This design was run with a modified .lib file in place of the original IHP SG13G2 PDK's. Gate delays, capacitances and power were changed (see the excerpt below), so these are not the results of the original IHP SG13G2. The PDK's .lef, .gds and wire RC files are unchanged.

===== config.mk =====
export PLATFORM = ihp-sg13g2
export DESIGN_NAME = res_misr32
export DESIGN_NICKNAME = d
export VERILOG_FILES = /design/src/rtl/misr_pkg.sv /design/src/rtl/misr_step.sv /design/src/rtl/res_misr32.sv
export SDC_FILE = /design/constraint.sdc
export NUM_CORES = 1
export LEC_CHECK = 0
export BUFFER_PORTS_ARGS = -buffer_cell sg13g2_buf_2
export CORE_ASPECT_RATIO = 1.1
export CORE_MARGIN = 20
export CORE_UTILIZATION = 57
export CTS_BUF_LIST = sg13g2_buf_8
export CTS_CLUSTER_DIAMETER = 150
export DETAILED_ROUTE_END_ITERATION = 10
export LIB_FILES = /design/modified/sg13g2_stdcell_typ_1p20V_25C.lib
export PLACE_DENSITY_LB_ADDON = 0.1
export SLEW_MARGIN = 5
export SYNTH_ARGS = -nofsm -noshare
export SYNTH_HDL_FRONTEND = slang
export SYNTH_HIERARCHICAL = 1
export SYNTH_SLANG_ARGS = --single-unit

===== constraint.sdc =====
create_clock -name clk -period 2.9 [get_ports clk]
set_clock_uncertainty 0.05 [all_clocks]
set_input_delay 0.58 -clock clk [delete_from_list [all_inputs] [get_ports clk]]
set_output_delay 0.58 -clock clk [all_outputs]
set_load 0.02 [all_outputs]

===== src/rtl/misr_pkg.sv =====
// Shared constants and state encoding for the result-side MISR checker.
// Optional feature macro used by the checker: MISR_TIMEOUT_EN.
package misr_pkg;

  localparam int          COUNT_W  = 16;
  localparam logic [31:0] DEF_POLY = 32'h04C1_1DB7;
  localparam logic [31:0] DEF_SEED = 32'hFFFF_FFFF;

  typedef enum logic [1:0] {
    ST_IDLE = 2'd0,
    ST_RUN  = 2'd1,
    ST_DONE = 2'd2
  } state_t;

endpackage


===== src/rtl/misr_step.sv =====
// Combinational MISR step: shift left, fold the feedback polynomial
// when the outgoing bit is set, then absorb the result word.
module misr_step
  import misr_pkg::*;
#(
  parameter int               WIDTH = 32,
  parameter logic [WIDTH-1:0] POLY  = DEF_POLY
) (
  input  logic [WIDTH-1:0] sig,
  input  logic [WIDTH-1:0] res,
  output logic [WIDTH-1:0] sig_next
);

  assign sig_next = {sig[WIDTH-2:0], 1'b0} ^ (sig[WIDTH-1] ? POLY : '0) ^ res;

endmodule


===== src/rtl/res_misr32.sv =====
// Compacts result beats into a MISR signature and compares it with a golden value.
// Optional idle-timeout abort is built only when MISR_TIMEOUT_EN is defined.
//
// state   | meaning
// ST_IDLE | waiting for start, signature held
// ST_RUN  | accepting res_valid beats until N_PATTERNS are absorbed
// ST_DONE | run finished, signature frozen, pass reported until next start
module res_misr32
  import misr_pkg::*;
#(
  parameter int               WIDTH      = 32,
  parameter logic [WIDTH-1:0] POLY       = DEF_POLY,
  parameter logic [WIDTH-1:0] SEED       = DEF_SEED,
  parameter int               N_PATTERNS = 16,
  parameter int               TIMEOUT    = 255
) (
  input  logic               clk,
  input  logic               rst,
  input  logic               start,
  input  logic               res_valid,
  input  logic [WIDTH-1:0]   res,
  input  logic [WIDTH-1:0]   expected,
  output logic               busy,
  output logic               done,
  output logic               pass,
  output logic [WIDTH-1:0]   signature,
  output logic [COUNT_W-1:0] count
`ifdef MISR_TIMEOUT_EN
  ,
  output logic               timeout
`endif
);

  localparam logic [COUNT_W-1:0] N_LAST = COUNT_W'(N_PATTERNS);

  if (N_PATTERNS < 1 || N_PATTERNS > 65535) begin : g_bad_npat
    $error("res_misr32: N_PATTERNS out of range 1..65535");
  end
  if (TIMEOUT < 1 || TIMEOUT > 65535) begin : g_bad_tmo
    $error("res_misr32: TIMEOUT out of range 1..65535");
  end

  state_t             state, state_next;
  logic [WIDTH-1:0]   sig_next, step_sig;
  logic [COUNT_W-1:0] count_next;
  logic               sig_match;

  misr_step #(.WIDTH(WIDTH), .POLY(POLY)) u_step (
    .sig      (signature),
    .res      (res),
    .sig_next (step_sig)
  );

`ifdef MISR_TIMEOUT_EN
  localparam logic [COUNT_W-1:0] TMO_LOAD = COUNT_W'(TIMEOUT);

  logic [COUNT_W-1:0] idle_cnt, idle_next;
  logic               timeout_next;

  // Idle timer counts down from TIMEOUT; reload on start and on every accepted beat.
  always_ff @(posedge clk or posedge rst) begin
    if (rst) begin
      idle_cnt <= '0;
      timeout  <= 1'b0;
    end else begin
      idle_cnt <= idle_next;
      timeout  <= timeout_next;
    end
  end
`endif

  always_ff @(posedge clk or posedge rst) begin
    if (rst) begin
      state     <= ST_IDLE;
      signature <= SEED;
      count     <= '0;
    end else begin
      state     <= state_next;
      signature <= sig_next;
      count     <= count_next;
    end
  end

  always_comb begin
    state_next = state;
    sig_next   = signature;
    count_next = count;
`ifdef MISR_TIMEOUT_EN
    idle_next    = idle_cnt;
    timeout_next = timeout;
`endif
    case (state)
      ST_IDLE, ST_DONE: begin
        // a start in the same cycle as res_valid drops the beat
        if (start) begin
          state_next = ST_RUN;
          sig_next   = SEED;
          count_next = '0;
`ifdef MISR_TIMEOUT_EN
          idle_next    = TMO_LOAD;
          timeout_next = 1'b0;
`endif
        end
      end
      ST_RUN: begin
        if (res_valid) begin
          sig_next   = step_sig;
          count_next = count + COUNT_W'(1);
          if (count_next == N_LAST) state_next = ST_DONE;
`ifdef MISR_TIMEOUT_EN
          idle_next = TMO_LOAD;
        end else if (idle_cnt <= COUNT_W'(1)) begin
          state_next   = ST_DONE;
          timeout_next = 1'b1;
        end else begin
          idle_next = idle_cnt - COUNT_W'(1);
`endif
        end
      end
      default: state_next = ST_IDLE;
    endcase
  end

  assign busy      = (state == ST_RUN);
  assign done      = (state == ST_DONE);
  assign sig_match = (signature == expected);

`ifdef MISR_TIMEOUT_EN
  assign pass = done && sig_match && !timeout;
`else
  assign pass = done && sig_match;
`endif

endmodule


===== ihp-sg13g2_excerpts/config.mk =====
# From ihp-sg13g2/config.mk (excerpt)
# The design's config.mk overrides what is set with ?=.
export DONT_USE_CELLS += \
sg13g2_lgcp_1 \
sg13g2_sighold \
sg13g2_slgcp_1 \
sg13g2_dfrbp_2
export MIN_ROUTING_LAYER    ?= Metal2
export MAX_ROUTING_LAYER    ?= Metal5

===== ihp-sg13g2_excerpts/tech.lef =====
# From ihp-sg13g2/lef/sg13g2_tech.lef (excerpt)
LAYER Metal1
  TYPE ROUTING ;
  DIRECTION HORIZONTAL ;
  PITCH 0.42 ;
  WIDTH 0.16 ;
END Metal1
LAYER Metal2
  TYPE ROUTING ;
  DIRECTION VERTICAL ;
  PITCH 0.48 ;
  WIDTH 0.20 ;
END Metal2
LAYER Metal3
  TYPE ROUTING ;
  DIRECTION HORIZONTAL ;
  PITCH 0.42 ;
  WIDTH 0.20 ;
END Metal3
LAYER Metal4
  TYPE ROUTING ;
  DIRECTION VERTICAL ;
  PITCH 0.48 ;
  WIDTH 0.20 ;
END Metal4
LAYER Metal5
  TYPE ROUTING ;
  DIRECTION HORIZONTAL ;
  PITCH 0.42 ;
  WIDTH 0.20 ;
END Metal5
# From ihp-sg13g2/lef/sg13g2_stdcell.lef (excerpt)
SITE CoreSite
  CLASS CORE ;
  SIZE 0.48 BY 3.78 ;
END CoreSite

===== ihp-sg13g2_excerpts/setRC.tcl =====
# From ihp-sg13g2/setRC.tcl (excerpt)
# kohm/um and pF/um, for estimates until the routed wires are extracted.
set_layer_rc -layer Metal2 -resistance 2.53519E-03 -capacitance 1.69121E-04
set_layer_rc -layer Metal3 -resistance 1.54329E-03 -capacitance 1.82832E-04
set_layer_rc -layer Metal4 -resistance 6.31424E-04 -capacitance 1.66454E-04
set_layer_rc -layer Metal5 -resistance 6.84051E-04 -capacitance 8.57431E-05
set_wire_rc -signal -resistance 2.07259E-03 -capacitance 1.73072E-04
set_wire_rc -clock -resistance 2.48603E-03 -capacitance 1.44812E-04

===== ihp-sg13g2_excerpts/modified/cells.lib =====
/* modified .lib: these are not the original PDK's values */
/* An excerpt, not the whole library; the values are the modified ones that the flow read. It holds,
   for a selection of cell families, the type with the most instances after synthesis of run 1. It
   also covers part of the worst setup path after synthesis of run 1. Some of that path's arcs have
   their delay table, with only the index points near the path's slews and loads. Where several
   tables fit an arc's edges, the slowest sets its delay; tables that set no delay on this path are
   left out. Further tables are examples, with their first few index points only. Everything else is
   left out. */
/* /design/modified/sg13g2_stdcell_typ_1p20V_25C.lib (modified) */
library (sg13g2_stdcell_typ_1p20V_25C) {
  delay_model : table_lookup;
  capacitive_load_unit (1,pf);
  leakage_power_unit : "1pW";
  time_unit : "1ns";
  voltage_unit : "1V";
  input_threshold_pct_fall : 50;
  input_threshold_pct_rise : 50;
  nom_voltage : 1.2;
  output_threshold_pct_fall : 50;
  output_threshold_pct_rise : 50;
  slew_lower_threshold_pct_fall : 20;
  slew_lower_threshold_pct_rise : 20;
  slew_upper_threshold_pct_fall : 80;
  slew_upper_threshold_pct_rise : 80;
  power_lut_template (POWER_7x7ds1) {
    variable_1 : input_transition_time;
    variable_2 : total_output_net_capacitance;
  }
  lu_table_template (TIMING_DELAY_7x7ds1) {
    variable_1 : input_net_transition;
    variable_2 : total_output_net_capacitance;
  }
  power_lut_template (passive_POWER_7x1ds1) {
    variable_1 : input_transition_time;
  }
  cell (sg13g2_a21oi_1) {
    area : 9.072;
    cell_leakage_power : 43.5013;
    pin (Y) {
      direction : "output";
      function : "!((A1*A2)+B1)";
      max_capacitance : 0.3;
      timing () {
        related_pin : "A1";
        timing_sense : negative_unate;
        timing_type : combinational;
        cell_rise (TIMING_DELAY_7x7ds1) {
          index_1 ("0.0186, 0.0966, 0.174");
          index_2 ("0.001, 0.0234, 0.039");
          values ( \
            "0.0497248, 0.189425, 0.28486", \
            "0.0770067, 0.223832, 0.319716", \
            "0.0919408, 0.252759, 0.349864" \
          );
        }
      }
    }
    pin (A1) {
      direction : "input";
      capacitance : 0.0029235;
      rise_capacitance : 0.00289634;
      fall_capacitance : 0.00295066;
    }
    pin (A2) {
      direction : "input";
      capacitance : 0.00295801;
      rise_capacitance : 0.00300295;
      fall_capacitance : 0.00291307;
    }
    pin (B1) {
      direction : "input";
      capacitance : 0.00279194;
      rise_capacitance : 0.00286034;
      fall_capacitance : 0.00272356;
    }
  }
  cell (sg13g2_and2_1) {
    area : 9.072;
    cell_leakage_power : 94.9509;
    pin (X) {
      direction : "output";
      function : "(A*B)";
      max_capacitance : 0.3;
    }
    pin (A) {
      direction : "input";
      capacitance : 0.00246628;
      rise_capacitance : 0.00246804;
      fall_capacitance : 0.00246452;
    }
    pin (B) {
      direction : "input";
      capacitance : 0.00246004;
      rise_capacitance : 0.00251181;
      fall_capacitance : 0.00240826;
    }
  }
  cell (sg13g2_and4_1) {
    area : 14.5152;
    pin (X) {
      direction : "output";
      function : "(A*B*C*D)";
      max_capacitance : 0.3;
      timing () {
        related_pin : "C";
        timing_sense : positive_unate;
        timing_type : combinational;
        cell_rise (TIMING_DELAY_7x7ds1) {
          index_1 ("0.0966, 0.174, 0.3294");
          index_2 ("0.001, 0.0234");
          values ( \
            "0.195142, 0.294512", \
            "0.220818, 0.321553", \
            "0.261242, 0.365736" \
          );
        }
      }
    }
    pin (A) {
      direction : "input";
      capacitance : 0.00229868;
      rise_capacitance : 0.00228571;
      fall_capacitance : 0.00231165;
    }
    pin (B) {
      direction : "input";
      capacitance : 0.00242092;
      rise_capacitance : 0.00245435;
      fall_capacitance : 0.00238747;
    }
    pin (C) {
      direction : "input";
      capacitance : 0.00241645;
      rise_capacitance : 0.00245892;
      fall_capacitance : 0.00237399;
    }
    pin (D) {
      direction : "input";
      capacitance : 0.00242418;
      rise_capacitance : 0.0024758;
      fall_capacitance : 0.00237254;
    }
  }
  cell (sg13g2_buf_1) {
    area : 7.2576;
    cell_leakage_power : 88.2536;
    pin (X) {
      direction : "output";
      function : "A";
      max_capacitance : 0.3;
      timing () {
        related_pin : "A";
        timing_sense : positive_unate;
        timing_type : combinational;
        cell_rise (TIMING_DELAY_7x7ds1) {
          index_1 ("0.0186, 0.0966, 0.174");
          index_2 ("0.001, 0.0234, 0.039");
          values ( \
            "0.0740543, 0.171819, 0.236748", \
            "0.123632, 0.22235, 0.287384", \
            "0.154644, 0.254461, 0.319371" \
          );
        }
      }
    }
    pin (A) {
      direction : "input";
      capacitance : 0.00196915;
      rise_capacitance : 0.00199468;
      fall_capacitance : 0.00194362;
    }
  }
  cell (sg13g2_dfrbpq_1) {
    area : 48.9888;
    cell_leakage_power : 260.363;
    pin (Q) {
      direction : "output";
      function : "IQ";
      max_capacitance : 0.3;
      timing () {
        related_pin : "CLK";
        timing_sense : non_unate;
        timing_type : rising_edge;
        cell_rise (TIMING_DELAY_7x7ds1) {
          index_1 ("0.0186, 0.0966, 0.174");
          index_2 ("0.001, 0.0234");
          values ( \
            "0.176633, 0.250358", \
            "0.219088, 0.293463", \
            "0.248094, 0.322332" \
          );
        }
      }
    }
    pin (CLK) {
      direction : "input";
      capacitance : 0.00229883;
      rise_capacitance : 0.00246456;
      fall_capacitance : 0.00210549;
      internal_power () {
        rise_power (passive_POWER_7x1ds1) {
          index_1 ("0.0186, 0.0966, 0.174");
          values ( \
            "0.00883744, 0.0085284, 0.00854952" \
          );
        }
      }
    }
    pin (D) {
      direction : "input";
      capacitance : 0.00117828;
      rise_capacitance : 0.00116991;
      fall_capacitance : 0.00118667;
    }
    pin (RESET_B) {
      direction : "input";
      capacitance : 0.00422193;
      rise_capacitance : 0.00423017;
      fall_capacitance : 0.00421506;
    }
    ff (IQ,IQN) {
      clear : "RESET_B'";
      clocked_on : "CLK";
      next_state : "D";
    }
  }
  cell (sg13g2_inv_1) {
    area : 5.4432;
    cell_leakage_power : 45.9923;
    pin (Y) {
      direction : "output";
      function : "!(A)";
      max_capacitance : 0.3;
      timing () {
        related_pin : "A";
        timing_sense : negative_unate;
        timing_type : combinational;
        cell_rise (TIMING_DELAY_7x7ds1) {
          index_1 ("0.0186, 0.0966, 0.174");
          index_2 ("0.001, 0.0234, 0.039");
          values ( \
            "0.0205647, 0.0848969, 0.128137", \
            "0.0398334, 0.127379, 0.172342", \
            "0.0494593, 0.16103, 0.211237" \
          );
        }
      }
    }
    pin (A) {
      direction : "input";
      capacitance : 0.00289612;
      rise_capacitance : 0.00294839;
      fall_capacitance : 0.00284387;
    }
  }
  cell (sg13g2_mux2_1) {
    area : 18.144;
    cell_leakage_power : 130.56;
    pin (X) {
      direction : "output";
      function : "(!S*A0)+(S*A1)";
      max_capacitance : 0.3;
      timing () {
        related_pin : "A0";
        timing_sense : positive_unate;
        timing_type : combinational;
        cell_rise (TIMING_DELAY_7x7ds1) {
          index_1 ("0.0186, 0.0966");
          index_2 ("0.001, 0.0234, 0.039");
          values ( \
            "0.120532, 0.228273, 0.295996", \
            "0.174713, 0.282962, 0.350832" \
          );
        }
      }
    }
    pin (A0) {
      direction : "input";
      capacitance : 0.00191858;
      rise_capacitance : 0.00194788;
      fall_capacitance : 0.00188928;
    }
    pin (A1) {
      direction : "input";
      capacitance : 0.00199038;
      rise_capacitance : 0.00201956;
      fall_capacitance : 0.0019612;
    }
    pin (S) {
      direction : "input";
      capacitance : 0.00348471;
      rise_capacitance : 0.00351665;
      fall_capacitance : 0.00345278;
    }
  }
  cell (sg13g2_nand3_1) {
    area : 9.072;
    cell_leakage_power : 48.8235;
    pin (Y) {
      direction : "output";
      function : "!(A*B*C)";
      max_capacitance : 0.3;
    }
    pin (A) {
      direction : "input";
      capacitance : 0.00241901;
      rise_capacitance : 0.00244922;
      fall_capacitance : 0.00238879;
    }
    pin (B) {
      direction : "input";
      capacitance : 0.00252797;
      rise_capacitance : 0.00261652;
      fall_capacitance : 0.00243942;
    }
    pin (C) {
      direction : "input";
      capacitance : 0.0025025;
      rise_capacitance : 0.00260421;
      fall_capacitance : 0.0024008;
    }
  }
  cell (sg13g2_nand4_1) {
    area : 10.8864;
    pin (Y) {
      direction : "output";
      function : "!(A*B*C*D)";
      max_capacitance : 0.3;
      timing () {
        related_pin : "D";
        timing_sense : negative_unate;
        timing_type : combinational;
        cell_fall (TIMING_DELAY_7x7ds1) {
          index_1 ("0.0186, 0.0966");
          index_2 ("0.001, 0.0234");
          values ( \
            "0.079638, 0.250454", \
            "0.104442, 0.278386" \
          );
        }
      }
    }
    pin (A) {
      direction : "input";
      capacitance : 0.00241167;
      rise_capacitance : 0.00243807;
      fall_capacitance : 0.00238525;
    }
    pin (B) {
      direction : "input";
      capacitance : 0.00252869;
      rise_capacitance : 0.00260986;
      fall_capacitance : 0.0024475;
    }
    pin (C) {
      direction : "input";
      capacitance : 0.00254442;
      rise_capacitance : 0.00263627;
      fall_capacitance : 0.00245256;
    }
    pin (D) {
      direction : "input";
      capacitance : 0.00251945;
      rise_capacitance : 0.00262187;
      fall_capacitance : 0.00241703;
    }
  }
  cell (sg13g2_nor2_1) {
    area : 7.2576;
    cell_leakage_power : 63.0219;
    pin (Y) {
      direction : "output";
      function : "!(A+B)";
      max_capacitance : 0.3;
    }
    pin (A) {
      direction : "input";
      capacitance : 0.00288865;
      rise_capacitance : 0.00286157;
      fall_capacitance : 0.00291572;
    }
    pin (B) {
      direction : "input";
      capacitance : 0.00277311;
      rise_capacitance : 0.00284313;
      fall_capacitance : 0.00270307;
    }
  }
  cell (sg13g2_nor4_1) {
    area : 10.8864;
    pin (Y) {
      direction : "output";
      function : "!(A+B+C+D)";
      max_capacitance : 0.3;
      timing () {
        related_pin : "A";
        timing_sense : negative_unate;
        timing_type : combinational;
        cell_rise (TIMING_DELAY_7x7ds1) {
          index_1 ("0.0186, 0.0966");
          index_2 ("0.001, 0.0234");
          values ( \
            "0.187709, 0.619815", \
            "0.228681, 0.66205" \
          );
        }
      }
    }
    pin (A) {
      direction : "input";
      capacitance : 0.00283741;
      rise_capacitance : 0.00280478;
      fall_capacitance : 0.00287004;
    }
    pin (B) {
      direction : "input";
      capacitance : 0.00285285;
      rise_capacitance : 0.00284418;
      fall_capacitance : 0.00286151;
    }
    pin (C) {
      direction : "input";
      capacitance : 0.00282371;
      rise_capacitance : 0.00283686;
      fall_capacitance : 0.00281056;
    }
    pin (D) {
      direction : "input";
      capacitance : 0.00269096;
      rise_capacitance : 0.00277824;
      fall_capacitance : 0.00260369;
    }
  }
  cell (sg13g2_o21ai_1) {
    area : 9.072;
    cell_leakage_power : 91.1808;
    pin (Y) {
      direction : "output";
      function : "!((A1+A2)*B1)";
      max_capacitance : 0.3;
      timing () {
        related_pin : "A1";
        timing_sense : negative_unate;
        timing_type : combinational;
        cell_rise (TIMING_DELAY_7x7ds1) {
          index_1 ("0.0186, 0.0966, 0.174");
          index_2 ("0.001, 0.0234");
          values ( \
            "0.062831, 0.210209", \
            "0.0896274, 0.24067", \
            "0.107051, 0.266739" \
          );
        }
      }
      internal_power () {
        related_pin : "B1";
        rise_power (POWER_7x7ds1) {
          index_1 ("0.0186, 0.0966");
          index_2 ("0.001, 0.0234, 0.039");
          values ( \
            "0.00169162, 0.0022046, 0.00219698", \
            "0.00153842, 0.00196884, 0.00200777" \
          );
        }
      }
    }
    pin (A1) {
      direction : "input";
      capacitance : 0.00323669;
      rise_capacitance : 0.00332561;
      fall_capacitance : 0.00314776;
    }
    pin (A2) {
      direction : "input";
      capacitance : 0.00320698;
      rise_capacitance : 0.00338644;
      fall_capacitance : 0.00302751;
    }
    pin (B1) {
      direction : "input";
      capacitance : 0.00308124;
      rise_capacitance : 0.00316764;
      fall_capacitance : 0.00299485;
    }
  }
  cell (sg13g2_or3_1) {
    area : 12.7008;
    cell_leakage_power : 71.9346;
    pin (X) {
      direction : "output";
      function : "(A+B+C)";
      max_capacitance : 0.3;
      timing () {
        related_pin : "A";
        timing_sense : positive_unate;
        timing_type : combinational;
        cell_rise (TIMING_DELAY_7x7ds1) {
          index_1 ("0.0186, 0.0966");
          index_2 ("0.001, 0.0234");
          values ( \
            "0.0677842, 0.138807", \
            "0.110714, 0.182151" \
          );
        }
      }
    }
    pin (A) {
      direction : "input";
      capacitance : 0.00241263;
      rise_capacitance : 0.00242247;
      fall_capacitance : 0.0024028;
    }
    pin (B) {
      direction : "input";
      capacitance : 0.0023507;
      rise_capacitance : 0.00238487;
      fall_capacitance : 0.00231652;
    }
    pin (C) {
      direction : "input";
      capacitance : 0.00223486;
      rise_capacitance : 0.00232443;
      fall_capacitance : 0.00214531;
    }
  }
  cell (sg13g2_xor2_1) {
    area : 14.5152;
    cell_leakage_power : 97.953;
    pin (X) {
      direction : "output";
      function : "(A^B)";
      max_capacitance : 0.3;
      timing () {
        related_pin : "B";
        timing_sense : positive_unate;
        timing_type : combinational;
        when : "!A";
        cell_rise (TIMING_DELAY_7x7ds1) {
          index_1 ("0.0186, 0.0966");
          index_2 ("0.001, 0.0234");
          values ( \
            "0.102557, 0.278585", \
            "0.145461, 0.324465" \
          );
        }
      }
      internal_power () {
        related_pin : "B";
        rise_power (POWER_7x7ds1) {
          index_1 ("0.0186, 0.0966, 0.174");
          index_2 ("0.001, 0.0234");
          values ( \
            "0.00675361, 0.00635567", \
            "0.00609129, 0.00603853", \
            "0.00594336, 0.00596349" \
          );
        }
      }
    }
    pin (A) {
      direction : "input";
      capacitance : 0.00419405;
      rise_capacitance : 0.00424396;
      fall_capacitance : 0.00414412;
    }
    pin (B) {
      direction : "input";
      capacitance : 0.003749;
      rise_capacitance : 0.00380824;
      fall_capacitance : 0.00368975;
    }
  }
}

# results with the modified .lib
### After elaboration in Yosys (flattened, before gate mapping)

Index checks and enable logic that the tools add are counted.
Widths: inputs -> output; s select.

* register bits after elaboration: 50
* bits of input ports: 68
* output and inout port bits: 51

* $add $sub $neg: 1
* eq/ne operators: 7
* mux-type cells: 11
* bitwise logic cells: 2
* reductions and logical operators: 6

Operators by type and width (number)
* $mux 32: 2
* $pmux 32 s2: 1
* $xor 32x32->32: 2
* $eq 32x32->1: 1
* $mux 16: 2
* $pmux 16 s2: 1
* $mux 27: 1
* $add 16x1->16 const B: 1
* $eq 16x5->1 const B: 1
* $mux 2: 3
* $reduce_and 3->1: 2
* $ne 2x2->1 const B: 2
* $pmux 2 s2: 1
* $eq 2x1->1 const B: 1
* $eq 2x2->1 const B: 1
* $logic_not 2->1: 1
* $ne 2x1->1 const B: 1
* $reduce_bool 2->1: 1
* $reduce_or 2->1: 1
* $logic_and 1x1->1: 1

### Logic depth before layout (Yosys ltp)

Gate-level depths: netlist of run 1.

* depth in word-level cells: 5
* mapped depth: 6
* depth with buffers taken out: 4

### Cells and area by module

The synthesis of run 1 kept the hierarchy.

By module, submodules not included
* res_misr32: instances 1, cells an instance 300, area each 4855.3 sq um, sequential area each 2449.4 sq um
* misr_step: instances 1, cells an instance 46, area each 698.5 sq um, sequential area each 0.0 sq um

### Worst setup path before layout of run 1

Ideal clock, no wire load.

* path type: input-to-output
* start: input expected[24]
* end: output pass
* data arrival time: 1.348 ns
* setup slack: 0.922 ns
* stages on the path: 4
* buffers on the path: 0
* path through: xor2_1 -> nand4_1 -> nor4_1 -> and4_1

* word-level cells in the longest chain between the ends: 2

RTL lines
* start: declaration: RTL line res_misr32.sv:22 `input logic [WIDTH-1:0] expected,`
* $eq 32x32->1: RTL line res_misr32.sv:126 `assign sig_match = (signature == expected);`
* $logic_and 1x1->1: RTL line res_misr32.sv:131 `assign pass = done && sig_match;`
* end: declaration: RTL line res_misr32.sv:25 `output logic pass,`

Every way passes these cells.

### Worst setup path after layout of run 1

* start: input expected[23]
* end: output pass

Same word-level chain as after synthesis.

### Use of the excerpt's cells after synthesis of run 1

Instances and area
* dfrbpq_1: number 50, area of all instances 2449.4 sq um
* xor2_1: number 46, area of all instances 667.7 sq um
* o21ai_1: number 42, area of all instances 381.0 sq um
* inv_1: number 41, area of all instances 223.2 sq um
* nand3_1: number 40, area of all instances 362.9 sq um
* nand4_1: number 13, area of all instances 141.5 sq um
* buf_1: number 13, area of all instances 94.3 sq um
* nor2_1: number 13, area of all instances 94.3 sq um
* nor4_1: number 8, area of all instances 87.1 sq um
* mux2_1: number 6, area of all instances 108.9 sq um
* a21oi_1: number 3, area of all instances 27.2 sq um
* and2_1: number 3, area of all instances 27.2 sq um
* and4_1: number 2, area of all instances 29.0 sq um
* or3_1: number 2, area of all instances 25.4 sq um
* other types (13): number 64, area of all instances 834.6 sq um
* all cells: number 346, area of all instances 5553.8 sq um

### Cell delays on the worst setup path before layout of run 1

Ideal clock, no wire load.

* path type: input-to-output
* input arrival: 0.5800 ns

Arcs
* xor2_1: pins B to X, edge in and out rise to rise, input slew 0.0000 ns, fanout 1, load 0.0026 pF, cell delay 0.1050 ns, output arrival 0.6850 ns
* nand4_1: pins D to Y, edge in and out rise to fall, input slew 0.0721 ns, fanout 1, load 0.0029 pF, cell delay 0.1111 ns, output arrival 0.7961 ns
* nor4_1: pins A to Y, edge in and out fall to rise, input slew 0.0740 ns, fanout 1, load 0.0025 pF, cell delay 0.2450 ns, output arrival 1.0411 ns
* and4_1: pins C to X, edge in and out rise to rise, input slew 0.1777 ns, fanout 1, load 0.0200 pF, cell delay 0.3073 ns, output arrival 1.3484 ns

* data arrival time: 1.3484 ns
* data required time: 2.2700 ns
* setup slack: 0.9216 ns

# results with the modified .lib
==> impl_metrics.env, run 1 <==
export IMPL_synthXorXnorAreaFrac_pct=21.4
export IMPL_critical_path_max_stage_delay_ns=0.38
export IMPL_areaGrowthSynthToFinish_pct=24.7
export IMPL_post_cts_resized_instances=0
export IMPL_initial_core_util_pct=60.4
export IMPL_maxSlewHeadroom_pct=80.3
export IMPL_grt_first_pass_wirelength_um=18700
export IMPL_antenna_cells_inserted=0
export IMPL_place_hpwl_um=10600
export IMPL_dieWidth_um=134
export IMPL_leakage_uw=0.122
export IMPL_vias_in_the_first_global_route=2851
export IMPL_clk_transition_reported_paths_ns=0.04
export IMPL_drt_total_wl_um=12600
export IMPL_instance_count_of_the_mapped_netlist=346
export IMPL_tritoncts_clock_tree="built"
export IMPL_worst_pin_slew_ns=0.493
export IMPL_route_detailed_drc=0
export IMPL_yosys_warnings=4
export IMPL_post_route_util_pct=75.3
export IMPL_finalHoldWorstSlack_ns=0.286
export IMPL_critPathMostFrequentCell="buf_2"
export IMPL_clock_tree_buffer_depth=2
export IMPL_maxClockFrequency_mhz=404
export IMPL_combinational_family_with_the_most_area_after_synthesis="XOR/XNOR gates"
export IMPL_port_buffers=118
export IMPL_dr_pass1_iters=4
export IMPL_yosysSeqAreaShare_pct=44.1
export IMPL_routabilityCongestion=0.561
export IMPL_hold_viol_final=0
export IMPL_insertion_delay_ns=0.26
export IMPL_postSynthRegisterBits=50
export IMPL_muxShareOfSynthArea_pct=1.96
export IMPL_syn_nets=414
export IMPL_fp_dieH_um=144
export IMPL_cts_root_buffer="buf_8"
export IMPL_finalNetCount=557
export IMPL_post_cts_hold_buffer_count=0
export IMPL_worstRegToRegCells=5
export IMPL_tns_ns=0
export IMPL_postCtsSetupRepairBufs=0
export IMPL_max_cap_violations=0
export IMPL_die_footprint_um2=19200
export IMPL_layout_filler_cells=423
export IMPL_ctsHtreeMaxLevel=3
export IMPL_io_pin_count=119
export IMPL_slew_viol_final=0
export IMPL_post_synth_cell_area_avg_um2=16.1
export IMPL_drt_wirelength_per_cell_um=25.6
export IMPL_final_setup_viol_count=0
export IMPL_synthesis_area_um2=5550
export IMPL_post_route_min_period_ns=2.48
export IMPL_largest_net_degree_at_the_start_of_global_routing=9
export IMPL_timing_hold_worst_class="reg2reg"
export IMPL_fanout_violations=0
export IMPL_worst_ep_arrival_time_ns=1.85
export IMPL_antenna_found_initial=0
export IMPL_grt_overflow=0
export IMPL_power_per_cell_area_nw_per_um2=366
export IMPL_startpoint="expected[23]"
export IMPL_synth_compound_area_share_pct=8.00
export IMPL_cp_num_cells=6
export IMPL_taps=0
export IMPL_timing_worst_setup_path_type="in2out"
export IMPL_regToRegStartpoint="count[0]"
export IMPL_crit_buf_inv=2
export IMPL_vias_per_cell=5.77
export IMPL_cts_inserted_buffers=9
export IMPL_worst_setup_path_end_kind="output pin"
export IMPL_clkSinkCount=50
export IMPL_post_route_cells_drive_above_1_share_pct=26.0
export IMPL_vdd_ir_drop_max_mv=4.07
export IMPL_critical_path_endpoint="pass"
export IMPL_synth_cell_type_count=27
export IMPL_critical_path_startpoint_type="input pin"
export IMPL_final_min_period_over_clock_period_pct=85.4
export IMPL_rsz0062_at_grt="no"
export IMPL_cp_cell_sequence="buf_2 -> xor2_1 -> nand4_1 -> nor4_1 -> and4_1 -> buf_2"
export IMPL_run_status="finished clean"
export IMPL_track_usage_pct=8.98
export IMPL_coreArea_um2=9200
export IMPL_first_iter_violations=111
export IMPL_endpoint_of_the_worst_register_to_register_path="count[12]"
export IMPL_critPathRequiredTime_ns=2.27
export IMPL_critPathTopFamily="simple AND/OR/NAND/NOR gates"
export IMPL_worstPathMaxFanout=1
export IMPL_via_count=2845
export IMPL_core_rowCount=26
export IMPL_synth_simple_area_share_pct=17.5
export IMPL_timing_critical_path_slowest_stage_cell="nor4_1"
export IMPL_timing_reg2reg_setup_slack_ns=0.90
export IMPL_postRouteAntennaNets=0
registers in the layout (all words and copies together) (netlist names):
register	cells
count	16
state	2
signature	32
layout make-up:
| type | instances | area, µm² | area share (%) |
|---|---|---|---|
| clock inverters | 6 | 32.7 | 0.472 |
| inverters | 41 | 223 | 3.22 |
| clock buffers | 9 | 212 | 3.07 |
| multi-input cells | 239 | 2720 | 39.3 |
| repair buffers | 148 | 1290 | 18.6 |
| flip-flops and latches | 50 | 2450 | 35.4 |
cells in the mapped netlist:
| master | instances | area, µm² |
|---|---|---|
| buf_4 | 1 | 14.5 |
| dfrbpq_1 | 50 | 2450 |
| or2_1 | 1 | 9.07 |
| buf_1 | 13 | 94.3 |
| nor4_1 | 8 | 87.1 |
| buf_2 | 1 | 9.07 |
| and4_1 | 2 | 29.0 |
| nor4_2 | 1 | 21.8 |
| nor2_1 | 13 | 94.3 |
| nand3_1 | 40 | 363 |
| o21ai_1 | 42 | 381 |
| inv_1 | 41 | 223 |
| or3_1 | 2 | 25.4 |
| xor2_1 | 46 | 668 |
| a21o_1 | 2 | 25.4 |
| nor2b_1 | 5 | 45.4 |
| mux2_1 | 6 | 109 |
| nand2b_1 | 1 | 9.07 |
| nand2_1 | 7 | 50.8 |
| buf_16 | 1 | 45.4 |
| nand4_1 | 13 | 142 |
| nand3b_1 | 2 | 25.4 |
| and2_1 | 3 | 27.2 |
| nor3_1 | 5 | 45.4 |
| a21oi_1 | 3 | 27.2 |
| xnor2_1 | 36 | 523 |
| a22oi_1 | 1 | 10.8 |
stage by stage:
stage	instance area (µm²)	power, µW	worst slack (ns)	cells
finish	6920	2540	0.424	493
global placement	6680	2170	0.413	478
CTS	6920	2560	0.429	493
detailed placement	6680	2200	0.431	478
floorplan	5550	1850	0.922	346
global route	6920	2690	0.355	493
power breakdown:
part           total [µW]  switching [µW]  internal [µW]
registers            1180             149           1030
logic                1010             564            443
clock network         355             156            199
worst register-to-register path, delay by kind of cell, from the launching register on:
family                 cells  stage delay [ns]
buffers and inverters      1             0.30
DFF                        1             0.29
muxes                      1             0.25
and+or+nand+nor            3             0.97
placed cells by master, fill, tap and decap left out, drive strengths merged, types with 6 or more instances in the layout:
cell type  netlist  layout
buf             16     157
dfrbpq          50      50
inv             41      47
mux2             6       6
nand2            7       7
nand3           40      40
nand4           13      13
nor2            13      13
nor4             9       9
o21ai           42      42
xnor2           36      36
xor2            46      46
worst min path at each step:
stage	slack (ns)	depth (start not counted)	endpoint	start
3_5_place_dp	0.27	2	signature[25]	signature[25]
5_1_grt	0.31	2	signature[18]	signature[18]
3_3_place_gp	0.26	2	signature[24]	signature[24]
2_1_floorplan	0.25	2	signature[0]	signature[0]
6_report	0.29	2	signature[18]	signature[18]
4_1_cts	0.29	2	signature[18]	signature[18]
layer usage:
layer | wire [µm] | up-vias | share of wire [%] | global-route usage, %
Metal1 | - | 1484 | - | -
Metal2 | 6760 | 1282 | 53 | 24.4
Metal3 | 5330 | 79 | 42 | 13.1
Metal4 | 556 | 0 | 4.4 | 0
Metal5 | 0 | - | 0 | 0
cells by family (layout without fill, tap and decap cells):
kind of cell | after synthesis | after routing
AO/OA/AOI/OAI | 48 | 48
XOR/XNOR | 82 | 82
buffers and inverters | 57 | 204
flip-flops | 50 | 50
multiplexers | 6 | 6
AND/OR/NAND/NOR | 103 | 103
Power figures use the tool's default switching activity.
==> run 2: changes to the inputs <==
Settings changed: CORE_MARGIN 20 to 35, GPL_TIMING_DRIVEN from default to 0.
Clock period 2.9 ns to 2.85 ns, I/O delays scaled along.
# results with the modified .lib
==> run 2 against run 1 <==
Against the previous run: cell area is 1.7% higher; utilization is 1.3 points higher; sequential share of layout area is 0.60 points lower; sequential power hardly changed; total power is 4.8% higher; first-iteration DRC count is 79% higher; critical endpoint unchanged; critical path depth stayed put.
==> impl_metrics.env, run 2 (synthesis gave the netlist of run 1 again) <==
export IMPL_coreArea_um2=9200
export IMPL_slew_viol_final=0
export IMPL_timing_worst_setup_path_type="in2out"
export IMPL_drt_wirelength_per_cell_um=31.1
export IMPL_final_design_area_no_fill_um2=7040
export IMPL_routed_wl_metal4_um=632
export IMPL_worstPathMaxFanout=1
export IMPL_tns_ns=0
export IMPL_place_hpwl_um=13300
export IMPL_drt_total_wl_um=15600
export IMPL_length_of_routed_wiring_on_metal2_um=8200
export IMPL_dieWidth_um=164
export IMPL_post_cts_resized_instances=0
export IMPL_fp_dieH_um=174
export IMPL_post_cts_hold_buffer_count=0
export IMPL_grt_first_pass_wirelength_um=22700
export IMPL_maxSlewHeadroom_pct=79.7
export IMPL_mostFrequentLayoutCell="buf_2"
export IMPL_grt_overflow=0
export IMPL_final_setup_viol_count=0
export IMPL_vdd_ir_drop_max_mv=3.51
export IMPL_largest_register="signature"
export IMPL_dpl_cell_area_um2=6800
export IMPL_postRouteAntennaNets=0
export IMPL_largest_net_degree_at_the_start_of_global_routing=9
export IMPL_critPathRequiredTime_ns=2.23
export IMPL_register_area_um2=2450
export IMPL_antenna_found_initial=0
export IMPL_critical_path_startpoint_type="input pin"
export IMPL_cts_inserted_buffers=9
export IMPL_initial_core_util_pct=60.4
export IMPL_io_pin_count=119
export IMPL_power_switching_uw=935
export IMPL_fin_cells=503
export IMPL_port_buffers=118
export IMPL_clock_share_of_power_pct=13.7
export IMPL_report_power_total_uw=2660
export IMPL_number_of_placed_instances_taps_included=488
export IMPL_route_detailed_drc=0
export IMPL_metal3RoutedLength_um=6760
export IMPL_comb_power_share_pct=41.2
export IMPL_layout_top_registers="signature x32, count x16, state x2"
export IMPL_cp_cell_sequence="buf_2 -> xor2_1 -> nand4_1 -> nor4_1 -> and4_1 -> buf_2"
export IMPL_post_route_cells_drive_above_1_share_pct=26.0
export IMPL_hold_viol_final=0
export IMPL_pwr_share_seq_pct=45.1
export IMPL_finalNetCount=567
export IMPL_mostFrequentLayoutCells="buf_2 (119), dfrbpq_1 (50), inv_1 (47), xor2_1 (46), o21ai_1 (42)"
export IMPL_area_occupied_by_multi_input_gates_um2=2720
export IMPL_routabilityCongestion=0.565
export IMPL_timing_critical_path_slowest_stage_cell="nor4_1"
export IMPL_insertion_delay_ns=0.27
export IMPL_dr_pass1_iters=4
export IMPL_final_min_period_over_clock_period_pct=85.6
export IMPL_worst_ep_arrival_time_ns=1.82
export IMPL_first_iter_violations=199
export IMPL_vias_per_cell=5.76
export IMPL_critical_path_max_stage_delay_ns=0.34
export IMPL_fin_ws_ns=0.411
export IMPL_leakage_uw=0.117
export IMPL_tritoncts_clock_tree="built"
export IMPL_power_per_cell_area_nw_per_um2=377
export IMPL_post_route_min_period_ns=2.44
export IMPL_antenna_cells_inserted=0
export IMPL_number_of_flip_flops_under_the_largest_register_name=32
export IMPL_core_rowCount=26
export IMPL_vias_in_the_first_global_route=2947
export IMPL_via_count=2899
export IMPL_clock_tree_buffer_depth=2
export IMPL_max_cap_violations=0
export IMPL_die_footprint_um2=28500
export IMPL_cellInternalPower_uw=1720
export IMPL_taps=0
export IMPL_worst_pin_slew_ns=0.509
export IMPL_postCtsSetupRepairBufs=0
export IMPL_worst_setup_path_end_kind="output pin"
export IMPL_layout_filler_cells=434
export IMPL_ctsHtreeMaxLevel=3
export IMPL_clk_transition_reported_paths_ns=0.04
export IMPL_cts_root_buffer="buf_8"
export IMPL_timing_hold_worst_class="reg2reg"
export IMPL_areaGrowthSynthToFinish_pct=26.8
export IMPL_run_status="finished clean"
export IMPL_fanout_violations=0
export IMPL_clkSinkCount=50
export IMPL_maxClockFrequency_mhz=410
export IMPL_power_switching_fraction_pct=35.2
export IMPL_track_usage_pct=7.32
export IMPL_rsz0062_at_grt="no"
export IMPL_dp_worst_setup_slack_ns=0.371
export IMPL_critPathMostFrequentCell="buf_2"
==> run 2: changes by cell type in the layout (fill, tap and decap cells not counted), sizes merged <==
cell  delta
buf     +10
==> run 2: power by group through the flow <==
| stage | Combinational (µW) | Clock, µW | Sequential, µW |
|---|---|---|---|
| finish | 1090 | 365 | 1200 |
| global route | 1210 | 393 | 1220 |
| CTS | 1110 | 371 | 1200 |
| detailed placement | 1100 | 0 | 1210 |
| global placement | 1040 | 0 | 1200 |
| floorplan | 708 | 0 | 1170 |
==> run 2: metrics by stage <==
step | hold WS [ns] | utilization (%)
CTS | 0.283 | 76.6
global placement | 0.265 | 72.0
global route | 0.307 | 76.6
detailed placement | 0.270 | 73.9
floorplan | 0.250 | -
finish | 0.279 | 76.6
==> run 2: critical path, delay by kind of cell <==
kind                   cells  cell delay [ns]
buffers and inverters      2             0.27
AND/OR/NAND/NOR            3             0.82
XOR/XNOR                   1             0.17
==> run 2: final cells by class <==
type | instances | share of cell area [%]
Clock buffer | 9 | 3.01
Buffer | 16 | 2.32
Sequential cell | 50 | 34.8
Multi-Input combinational cell | 239 | 38.6
Timing Repair Buffer | 142 | 17.7
Clock inverter | 6 | 0.464
Inverter | 41 | 3.17
==> run 2: final timing paths <==
path,from,endpoint,slack (ns),cells after the start
min in group asynchronous,rst,signature[27],0.76,3
worst max register to register,state[1],signature[22],0.77,9
worst min-delay path,signature[14],signature[14],0.28,2
max in group asynchronous,rst,count[0],1.51,4
worst max-delay path,expected[2],pass,0.41,6
worst min register to register,signature[14],signature[14],0.28,2
==> run 2: metal layers <==
layer   part of all wire [%]  vias to the layer above  GRT usage [%]
Metal4                   4.0                        2              0
Metal3                    43                       95           11.6
Metal2                    52                     1302           18.3
Metal5                  0.29                        -              0
Metal1                     -                     1500              -
==> run 3: changes to the inputs <==
Settings changed: PLACE_DENSITY from default to 0.95, PLACE_DENSITY_LB_ADDON 0.1 to default.
# results with the modified .lib
==> run 3 against run 2 <==
Against the previous run: flip-flop and latch count unchanged; utilization is the same; non-clock buffer count stayed put; cell area unchanged; total power is 0.35% higher; via count increased by 3.7%; largest power group unchanged.
==> impl_metrics.env, run 3 (synthesis gave the netlist of run 1 again) <==
export IMPL_postCtsSetupRepairBufs=0
export IMPL_layout_filler_cells=390
export IMPL_mostFrequentLayoutCells="buf_2 (119), dfrbpq_1 (50), inv_1 (47), xor2_1 (46), o21ai_1 (42)"
export IMPL_routed_wl_metal4_um=937
export IMPL_track_usage_pct=7.47
export IMPL_post_cts_resized_instances=0
export IMPL_vias_in_the_first_global_route=2975
export IMPL_final_design_area_no_fill_um2=7040
export IMPL_die_footprint_um2=28500
export IMPL_cts_root_buffer="buf_8"
export IMPL_post_route_util_pct=76.6
export IMPL_leakage_uw=0.124
export IMPL_metal3RoutedLength_um=7220
export IMPL_postRouteAntennaNets=0
export IMPL_first_iter_violations=238
export IMPL_areaGrowthSynthToFinish_pct=26.8
export IMPL_grt_first_pass_wirelength_um=22800
export IMPL_length_of_routed_wiring_on_metal2_um=7920
export IMPL_timing_hold_worst_class="reg2reg"
export IMPL_largest_register="signature"
export IMPL_core_rowCount=26
export IMPL_fp_dieH_um=174
export IMPL_critical_path_startpoint_type="input pin"
export IMPL_clkSinkCount=50
export IMPL_port_buffers=118
export IMPL_dpl_cell_area_um2=6800
export IMPL_place_hpwl_um=13600
export IMPL_number_of_flip_flops_under_the_largest_register_name=32
export IMPL_hold_viol_final=0
export IMPL_initial_core_util_pct=60.4
export IMPL_timing_worst_setup_path_type="in2out"
export IMPL_final_min_period_over_clock_period_pct=83.3
export IMPL_dp_worst_setup_slack_ns=0.332
export IMPL_antenna_found_initial=0
export IMPL_slew_viol_final=0
export IMPL_taps=0
export IMPL_layout_top_registers="signature x32, count x16, state x2"
export IMPL_post_cts_hold_buffer_count=0
export IMPL_drt_wirelength_per_cell_um=32.0
export IMPL_coreArea_um2=9200
export IMPL_startpoint="expected[23]"
export IMPL_route_detailed_drc=0
export IMPL_maxSlewHeadroom_pct=79.5
export IMPL_ctsHtreeMaxLevel=3
export IMPL_worst_pin_slew_ns=0.514
export IMPL_post_route_cells_drive_above_1_share_pct=26.0
export IMPL_dieWidth_um=164
export IMPL_worst_setup_path_end_kind="output pin"
export IMPL_clock_tree_buffer_depth=2
export IMPL_io_pin_count=119
export IMPL_critPathRequiredTime_ns=2.23
export IMPL_antenna_cells_inserted=0
export IMPL_hold_start="signature[23]"
export IMPL_drt_total_wl_um=16100
export IMPL_worstPathMaxFanout=1
export IMPL_mostFrequentLayoutCell="buf_2"
export IMPL_largest_net_degree_at_the_start_of_global_routing=9
export IMPL_final_setup_viol_count=0
export IMPL_run_status="finished clean"
export IMPL_tns_ns=0
export IMPL_tritoncts_clock_tree="built"
export IMPL_rsz0062_at_grt="no"
export IMPL_worst_ep_arrival_time_ns=1.75
export IMPL_regToRegStartpoint="state[1]"
export IMPL_dr_pass1_iters=4
export IMPL_via_count=3007
export IMPL_max_cap_violations=0
export IMPL_power_per_cell_area_nw_per_um2=379
export IMPL_vias_per_cell=5.98
export IMPL_post_route_min_period_ns=2.37
export IMPL_routabilityCongestion=0.603
export IMPL_insertion_delay_ns=0.27
export IMPL_fin_ws_ns=0.477
export IMPL_cts_inserted_buffers=9
export IMPL_fanout_violations=0
export IMPL_vdd_ir_drop_max_mv=2.65
export IMPL_finalNetCount=567
export IMPL_grt_overflow=0
export IMPL_maxClockFrequency_mhz=421
export IMPL_clk_transition_reported_paths_ns=0.04
-- run 3: cell type report --
| cell class | instances | area [µm²] | area share [%] |
|---|---|---|---|
| multi-input cells | 239 | 2720 | 38.6 |
| flip-flops and latches | 50 | 2450 | 34.8 |
| repair buffers | 142 | 1240 | 17.7 |
| inverters | 41 | 223 | 3.17 |
| clock buffers | 9 | 212 | 3.01 |
| plain buffers | 16 | 163 | 2.32 |
| clock inverters | 6 | 32.7 | 0.464 |
-- run 3: stage by stage --
step	hold WS, ns	power, µW	instances
finish	0.289	2670	503
global route	0.315	2820	503
CTS	0.289	2680	503
detailed placement	0.274	2310	488
global placement	0.265	2240	464
floorplan	0.250	1880	346
-- run 3: worst paths after layout --
check | end | slack [ns] | cells past startpoint
worst max-delay path | pass | 0.48 | 6
worst min-delay path | signature[23] | 0.29 | 2
worst max register to register | signature[24] | 0.68 | 9
worst min register to register | signature[23] | 0.29 | 2
max in group asynchronous | signature[4] | 1.23 | 5
min in group asynchronous | signature[31] | 0.73 | 3
-- run 3: per-layer routing --
metal / part of all wire [%] / track usage [%] / vias to the layer above
Metal2: 49 / 18.5 / 1376
Metal3: 45 / 11.9 / 122
Metal1: - / - / 1509
Metal4: 5.8 / 0.153 / 0
Metal5: 0 / 0 / -
-- run 3: worst max-delay path, stage by stage --
cell	delay, ns
buf_2	0.08
xor2_1	0.15
nand4_1	0.19
nor4_1	0.33
and4_1	0.25
buf_2	0.18
-- run 3: report_power, final --
group	internal [µW]	switching, µW
registers	1040	157
clock network	202	157
logic	476	631
total	1720	945
